### config.mk
export PLATFORM = asap7
export DESIGN_NAME = sync_fifo
export DESIGN_NICKNAME = d
export VERILOG_FILES = /design/src/rtl/sync_fifo_pkg.sv /design/src/rtl/fifo_mem.sv /design/src/rtl/sync_fifo.sv
export SDC_FILE = /design/constraint.sdc
export NUM_CORES = 1
export LEC_CHECK = 0
export BUFFER_PORTS_ARGS = -buffer_cell BUFx3_ASAP7_75t_R
export CAP_MARGIN = 10
export CORE_MARGIN = 1.5
export CORE_UTILIZATION = 50
export CORNER = TC
export DETAILED_ROUTE_END_ITERATION = 12
export PLACE_DENSITY_LB_ADDON = 0.08
export SYNTH_ARGS = -nofsm -noshare
export SYNTH_HDL_FRONTEND = slang
export SYNTH_SLANG_ARGS = --single-unit
### constraint.sdc
# times in ps, capacitances in fF
create_clock -name clk -period 1037 [get_ports clk]
set_input_delay 259.25 -clock clk [delete_from_list [all_inputs] [get_ports clk]]
set_output_delay 259.25 -clock clk [all_outputs]
set_load 2 [all_outputs]
### src/rtl/sync_fifo_pkg.sv
// Shared defaults and pointer helpers for the synchronous FIFO.
// The pointers carry one extra wrap bit above the memory address.
package sync_fifo_pkg;

    localparam int DEF_DATA_W = 8;
    localparam int DEF_DEPTH  = 128;
    localparam int DEF_ADDR_W = $clog2(DEF_DEPTH);

    // Same address with opposite wrap bits means the writer is a full lap ahead.
    function automatic logic ptr_full(input logic [DEF_ADDR_W:0] wr_ptr,
                                      input logic [DEF_ADDR_W:0] rd_ptr);
        return (wr_ptr[DEF_ADDR_W-1:0] == rd_ptr[DEF_ADDR_W-1:0]) &&
               (wr_ptr[DEF_ADDR_W] != rd_ptr[DEF_ADDR_W]);
    endfunction

endpackage

### src/rtl/fifo_mem.sv
// Simple dual-port RAM: one write port and one registered read port.
// Only the output register is reset; the array itself is never cleared.
module fifo_mem #(
    parameter int DATA_W = 8,
    parameter int ADDR_W = 7
) (
    input  logic              clk,
    input  logic              rst_,
    input  logic              wr_en,
    input  logic [ADDR_W-1:0] wr_addr,
    input  logic [DATA_W-1:0] wr_data,
    input  logic              rd_en,
    input  logic [ADDR_W-1:0] rd_addr,
    output logic [DATA_W-1:0] rd_data
);

    localparam int DEPTH = 1 << ADDR_W;

    logic [DATA_W-1:0] mem_reg [DEPTH];
    logic [DATA_W-1:0] rd_data_reg;

    always_ff @(posedge clk) begin
        if (wr_en) begin
            mem_reg[wr_addr] <= wr_data;
        end
    end

    // Read-before-write: a same-address read on a write edge returns the old word.
    always_ff @(posedge clk) begin
        if (!rst_) begin
            rd_data_reg <= '0;
        end else if (rd_en) begin
            rd_data_reg <= mem_reg[rd_addr];
        end
    end

    assign rd_data = rd_data_reg;

endmodule

### src/rtl/sync_fifo.sv
// Synchronous FIFO: pointer, flag and accept logic around a fifo_mem instance.
// Flags are decoded from the registered pointers only, never from wrtEn/rdEn.
module sync_fifo
    import sync_fifo_pkg::*;
#(
    parameter int DATA_W = DEF_DATA_W,
    parameter int DEPTH  = DEF_DEPTH
) (
    input  logic              clk,
    input  logic              rst_,
    input  logic              wrtEn,
    input  logic              rdEn,
    input  logic [DATA_W-1:0] wrtData,
    output logic              full,
    output logic              empty,
    output logic [DATA_W-1:0] rdData
);

    localparam int ADDR_W = $clog2(DEPTH);
    localparam int PTR_W  = ADDR_W + 1;

    logic [PTR_W-1:0] wr_ptr_reg, wr_ptr_next;
    logic [PTR_W-1:0] rd_ptr_reg, rd_ptr_next;
    logic             wr_accept;
    logic             rd_accept;

    assign empty = (wr_ptr_reg == rd_ptr_reg);
    assign full  = (wr_ptr_reg[ADDR_W-1:0] == rd_ptr_reg[ADDR_W-1:0]) &&
                   (wr_ptr_reg[ADDR_W] != rd_ptr_reg[ADDR_W]);

    // A full FIFO still takes a write when a read frees the slot on the same edge.
    assign rd_accept = rdEn && !empty;
    assign wr_accept = wrtEn && (!full || rd_accept);

    always_comb begin
        wr_ptr_next = wr_ptr_reg;
        rd_ptr_next = rd_ptr_reg;
        if (wr_accept) begin
            wr_ptr_next = wr_ptr_reg + PTR_W'(1);
        end
        if (rd_accept) begin
            rd_ptr_next = rd_ptr_reg + PTR_W'(1);
        end
    end

    always_ff @(posedge clk) begin
        if (!rst_) begin
            wr_ptr_reg <= '0;
            rd_ptr_reg <= '0;
        end else begin
            wr_ptr_reg <= wr_ptr_next;
            rd_ptr_reg <= rd_ptr_next;
        end
    end

    fifo_mem #(
        .DATA_W (DATA_W),
        .ADDR_W (ADDR_W)
    ) u_mem (
        .clk     (clk),
        .rst_    (rst_),
        .wr_en   (wr_accept && rst_),
        .wr_addr (wr_ptr_reg[ADDR_W-1:0]),
        .wr_data (wrtData),
        .rd_en   (rd_accept),
        .rd_addr (rd_ptr_reg[ADDR_W-1:0]),
        .rd_data (rdData)
    );

endmodule

==> results of run 1 <==
synthesized netlist by cell type (4+ instances only):
cell	n	area (µm²)
NOR2x1	965	84.4
BUFx3	61	5.34
INVx1	214	9.36
BUFx4f	70	8.16
BUFx6f	37	5.39
NAND2x2	5	0.729
XOR2x2	7	1.12
XNOR2x1	4	0.700
OR4x2	4	0.467
OR4x1	104	10.6
AND2x4	71	10.4
OR2x2	162	14.2
OA22x2	4	0.583
AO33x2	12	1.75
OR3x1	9	0.787
AND4x1	12	1.22
BUFx2	309	22.5
AND3x1	68	5.95
AO32x1	16	1.87
AO21x2	5	0.510
OA211x2	323	37.7
DFFHQNx1	1048	306
AND2x2	170	14.9
AOI211x1	124	21.7
OA33x2	12	1.75
AO221x1	21	3.06
NOR2x2	41	5.98
OAI21x1	49	5.72
XNOR2x2	7	1.12
AOI21x1	10	1.17
OA21x2	54	5.51
AO21x1	1113	97.4
NAND2x1	289	25.3
layout make-up:
cell class	count	area (µm²)
multi-input cells	3670	358
well taps	348	10.1
inverters	215	9.61
fillers	7113	702
repair buffers	60	6.65
clock inverters	8	0.685
flip-flops and latches	1048	306
clock buffers	91	23.7
power by group:
| part | total, mW | internal [mW] | leakage (nW) | switching, mW |
|---|---|---|---|---|
| Sequential | 1.26 | 1.24 | 224 | 0.0210 |
| Combinational | 0.353 | 0.152 | 431 | 0.200 |
| Clock | 0.909 | 0.481 | 37.5 | 0.428 |
| Total | 2.52 | 1.87 | 692 | 0.648 |
placed cells by master, fill, tap and decap left out, types with 104 or more instances in the layout:
cell | netlist | routed
DFFHQNx1 | 1048 | 1044
NOR2x1 | 965 | 965
OR4x1 | 104 | 104
NAND2x1 | 289 | 289
AND2x2 | 170 | 170
INVx1 | 214 | 211
OR2x2 | 162 | 162
AO21x1 | 1113 | 1113
OA211x2 | 323 | 323
AOI211x1 | 124 | 124
per-layer routing:
metal	share of wire	GRT usage	wire [µm]
M6	0	0	0
M2	0.43	0.300	7320
M7	0	0	0
M4	0.071	0.0157	1200
M3	0.48	0.238	8110
M5	0.013	0.0126	218
stage by stage:
step	total power, mW	utilization
3_3_place_gp	1.65	0.487
5_1_grt	2.57	0.504
4_1_cts	2.53	0.504
3_5_place_dp	1.65	0.487
2_1_floorplan	1.60	-
6_report	2.52	0.504
how the worst min path moves through the flow:
stage	startpoint	end	slack, ps	depth (start not counted)
after floorplan	u_mem.mem_reg[15][2]$_DFFE_PP_	u_mem.mem_reg[15][2]$_DFFE_PP_	54	1
after global placement	u_mem.mem_reg[15][4]$_DFFE_PP_	u_mem.mem_reg[15][4]$_DFFE_PP_	55	1
after detailed placement	u_mem.mem_reg[15][4]$_DFFE_PP_	u_mem.mem_reg[15][4]$_DFFE_PP_	55	1
after CTS	u_mem.mem_reg[15][4]$_DFFE_PP_	u_mem.mem_reg[15][4]$_DFFE_PP_	55	1
after global routing	u_mem.mem_reg[15][4]$_DFFE_PP_	u_mem.mem_reg[15][4]$_DFFE_PP_	57	1
final	u_mem.mem_reg[15][4]$_DFFE_PP_	u_mem.mem_reg[15][4]$_DFFE_PP_	55	1
critical path, delay by kind of cell (launching register included):
| kind | cells | cell delay, ps |
|---|---|---|
| xor gates and xnor gates | 1 | 40 |
| buffers and inverters | 1 | 28 |
| DFF | 1 | 133 |
| and+or+nand+nor | 2 | 97 |
cells by family (layout without fill, tap and decap cells):
logic type      after synthesis  in the layout  share of synthesized area
compound gates             1746           1746                      0.251
xor+xnor                     20             20                    0.00461
buf+inv                     693            374                     0.0713
flops                      1048           1048                      0.428
simple gates               1904           1904                      0.245
==> results.md, run 1 <==
* Unique masters post-synth at 41
* Top FF cell, synth: DFFHQNx1
* Max Freq at 1480 MHz
* Seq/Total Area, Yosys at 0.428
* # IOs at 22
* Fin Setup TNS at 0 ps
* Mapped Nets at 5423
* Worst setup endpoint: empty
* Initial DRT Pass Iterations at 4
* Worst slew margin at -0.208
* Final wirelength at 16.8 mm
* Max Cap Viol at 0
* LEAKAGE at 692 nW
* CP arrival at 416 ps
* RSZ-0062 raised after global routing: false
* Yosys reg bits at 1048
* Core area at 1420 µm²
* CTS Buf Count at 57
* Post-DP HPWL at 9.96 mm
* Hold Path Class: flip-flop to flip-flop
* Cell Area, Synth at 715 µm²
* Total number of yosys warnings at 1
* Die width at 40.8 µm
* Global-route wire length before repair at 24.3 mm
* Pwr Density at 3530 nW/µm²
* Drc violations at 0
* DP Cell Count at 5341
* Vias per Instance at 8.46
* Max clock buf depth at 3
* R2R setup slack at 367 ps
* GRT Total Usage at 0.117
* WL/cell at 3.10 µm
* Worst Skew at 12.2 ps
* CTS tree: built
* Non-Filler Instances at 5440
* Worst-skew pair later-pin latency at 116 ps
* Setup ws final at 362 ps
* Largest net degree at the start of global routing at 158
* Worst Path Required at 778 ps
* Cts repair resizes at 0
* Total Die Area at 1660 µm²
* Post-layout minimum cycle time at 675 ps
* Placed inst area at 690 µm²
* Grt ovf at 0
* Worst-Margin Slew at 387 ps
* Share of cells above drive strength 1 at 0.206
* Crit Path Category: flip-flop to output pin
* WHS at 55.3 ps
* Post-CTS Setup Bufs at 0
* Worst-path clk slew at 18 ps
* GP Congestion at 0.581
* H-Tree Level Count at 2
* Row count at 139
* Fin. Hold Viols at 0
* R2R Path End: u_mem.rd_data[7]$_SDFFE_PN0P_
* Final ANT Viol Nets at 0
* Critical-path top delay cell: DFFHQNx3
* CTS root buf: BUFx8
* Syn_area_per_cell at 0.132 µm²
* Peak VDD IR at 2.55 mV
* Final setup violation count at 0
* Critical path launch point: rd_ptr_reg[3]$_SDFFE_PN0P_
* Failing checks: slew limit
* Reg2reg start: rd_ptr_reg[2]$_SDFFE_PN0P_
* Final slew viol count at 66
* Starting density of the core at 0.504
* Sink Count at 1048
* Max FFs per register at 1024
* Cell chain of the critical path: XNOR2x1, AND4x1, AND3x1, BUFx3
* Fin nets at 5064
* Die H at 40.8 µm
* Crit-path max cell delay at 133 ps
* Final worst path period share at 0.651
* CTS Hold Bufs at 0
* Crit end category: output pin
* FF-to-FF path depth at 8
* Vias in the first global route at 38600
* Fin area at 714 µm²
* CP Launch Type: flip-flop
* Starting DRT DRC Count at 934
* Via count at 46000
* Post-place setup slack at 398 ps
* Diode count at 0
* Layout Area Growth over Synthesis at -0.00602%
* Gate Count Post-Synth at 5411
* Post-synthesis async set-or-reset flop share at 0
* Status: complete, but fails checks
* IO buf count at 21
* Worst Path Max Fanout at 38
(Power assumes the default switching activity.)
==> inputs of run 2 (changes only) <==
ABC_AREA = 1   (was not set)
clock period = 655 ps   (was 1037 ps; I/O delays follow)
==> run 2 against run 1 <==
  * The run still ends with slew limit unresolved
  * Non-clock buffer count rose by 154
  * Largest cell class unchanged
  * Setup slack got worse by 270 ps
  * Via count rose by 40%
==> results.md, run 2 <==
* Max Cap Viol at 0
* Worst-path clk slew at 19 ps
* Post-DP HPWL at 13.1 mm
* Commonest cells in the netlist: OAI21x1 (1676), INVx1 (1078), DFFHQNx1 (1048)
* Final slew viol count at 29
* Fin nets at 7458
* Drc violations at 0
* CP Launch Type: flip-flop
* Layout Area Growth over Synthesis at 0.597%
* Cts repair resizes at 0
* Grt ovf at 0
* Crit end category: flip-flop
* IO buf count at 21
* CP arrival at 651 ps
* Most frequent cells in the layout: OAI21x1 (1676), INVx1 (1063), NAND2x1 (1044), DFFHQNx1 (1043), NAND3x1 (975)
* Starting DRT DRC Count at 899
* Top-count cell post-synth: OAI21x1
* Max FFs per register at 1024
* Post-layout minimum cycle time at 560 ps
* Mapped Nets at 7967
* Design Power at 4.49 mW
* Post-CTS Setup Bufs at 0
* Worst Path Max Fanout at 54
* H-Tree Level Count at 2
* LEAKAGE at 895 nW
* Final worst path period share at 0.855
* WL/cell at 3.08 µm
* Global-route wire length before repair at 35.5 mm
* Via count at 64600
* Worst Path Required at 746 ps
* Unique masters post-synth at 28
* Syn_area_per_cell at 0.128 µm²
* Top FF cell, synth: DFFHQNx1
* RSZ-0062 raised after global routing: false
* Share of cells above drive strength 1 at 0.0623
* Hold Path Class: flip-flop to flip-flop
* Gate Count Post-Synth at 7955
* CTS tree: built
* Total Die Area at 2310 µm²
* WHS at 59.9 ps
* Sink Count at 1048
* Worst Skew at 13.3 ps
* Largest net degree at the start of global routing at 181
* Fin Setup TNS at 0 ps
* Die H at 48.0 µm
* Cell Area, Synth at 1010 µm²
* Row count at 166
* Most area-hungry cell type in the Yosys netlist: DFFHQNx1
* Max clock buf depth at 3
* Final setup violation count at 0
* Worst slew margin at -0.0719
* GP Congestion at 0.559
* GRT Total Usage at 0.124
* Starting density of the core at 0.503
* Failing checks: slew limit
* CTS Buf Count at 61
* Diode count at 0
* Fin. Hold Viols at 0
* Vias in the first global route at 56400
* Final ANT Viol Nets at 0
* # IOs at 22
* Core area at 2020 µm²
* Die width at 48.0 µm
* Total number of yosys warnings at 1
* Peak VDD IR at 2.80 mV
* Crit Path Category: flip-flop to flip-flop
* Final wirelength at 24.4 mm
* CTS Hold Bufs at 0
* Top cells by area, synth: DFFHQNx1 (30%), OAI21x1 (19%), NAND3x1 (15%), NAND2x1 (9.0%), NOR2x1 (6.4%)
* CTS root buf: BUFx16f
* Max Freq at 1790 MHz
* Vias per Instance at 8.17
* Yosys reg bits at 1048
* Worst-skew pair later-pin latency at 103 ps
* Most common cell after layout, fill and taps aside: OAI21x1
* Initial DRT Pass Iterations at 4
* Post-synthesis async set-or-reset flop share at 0
* Seq/Total Area, Yosys at 0.301
* Worst-Margin Slew at 343 ps
* Pwr Density at 4400 nW/µm²
* Status: complete, but fails checks
* Synth top area share at 0.301
-- run 2: cell count changes after synthesis, sizes merged, moves of 260 or more --
cell / delta
INV: +879
NOR2: -260
AO21: -923
NAND3: +1025
BUF: +308
OA211: -323
OAI21: +1627
NAND2: +750
-- run 2: per-stage QoR --
stage / util / std cells / area [µm²] / worst slack, ps
detailed placement: 0.489 / 7798 / 986 / 115
finish: 0.506 / 7909 / 1020 / 95.0
floorplan: - / 7955 / 1010 / 198
CTS: 0.506 / 7908 / 1020 / 117
global placement: 0.489 / 7798 / 986 / 117
global route: 0.506 / 7909 / 1020 / 78.8
-- run 2: kinds of logic (layout without fill, tap and decap cells) --
kind of cell	after synthesis	count (layout)	share of synthesized area
DFF	1048	1048	0.301
buffers and inverters	1880	1418	0.116
and+or+nand+nor	2869	2869	0.331
xor gates and xnor gates	18	18	0.00285
AOI/OAI and AO/OA	2140	2140	0.250
-- run 2: final timing paths --
| path | cells after the start | slack [ps] | to | from |
|---|---|---|---|---|
| max | 10 | 95 | u_mem.mem_reg[23][3]$_DFFE_PP_ | wr_ptr_reg[3]$_SDFFE_PN0P_ |
| min | 3 | 60 | u_mem.mem_reg[62][6]$_DFFE_PP_ | u_mem.mem_reg[62][6]$_DFFE_PP_ |
| max reg2reg | 10 | 95 | u_mem.mem_reg[23][3]$_DFFE_PP_ | wr_ptr_reg[3]$_SDFFE_PN0P_ |
| min reg2reg | 3 | 60 | u_mem.mem_reg[62][6]$_DFFE_PP_ | u_mem.mem_reg[62][6]$_DFFE_PP_ |
-- run 2: power by group --
part	leakage, nW	internal (mW)	switching [mW]	total (mW)
Clock	54.2	1.13	0.727	1.86
Sequential	230	1.94	0.0166	1.96
Combinational	611	0.151	0.519	0.671
-- run 2: area by class of cell --
class,instances,area (µm²)
clock inverters,7,0.612
repair buffers,214,27.9
clock buffers,103,33.6
multi-input cells,5027,591
flip-flops and latches,1048,306
inverters,1094,48.9
well taps,416,12.1
fillers,10200,996
-- run 2: worst max-delay path, stage by stage, from the launching register on --
cell	delay, ps
DFFHQNx1	102
XNOR2x2	41
NAND3x1	12
NOR2x1	19
NAND2x1	15
OAI21x1	76
NOR3x2	43
BUFx3	48
BUFx10	58
NAND3x1	48
NAND2x1	14
-- run 2: routing by layer --
layer | GRT usage | up-vias | wire [µm]
M4 | 0.0139 | 153 | 1630
M3 | 0.269 | 2621 | 12600
M7 | 0 | - | 0
M5 | 0.0107 | 2 | 230
M2 | 0.304 | 37500 | 9940
M1 | - | 24300 | -
M6 | 0 | 0 | 0
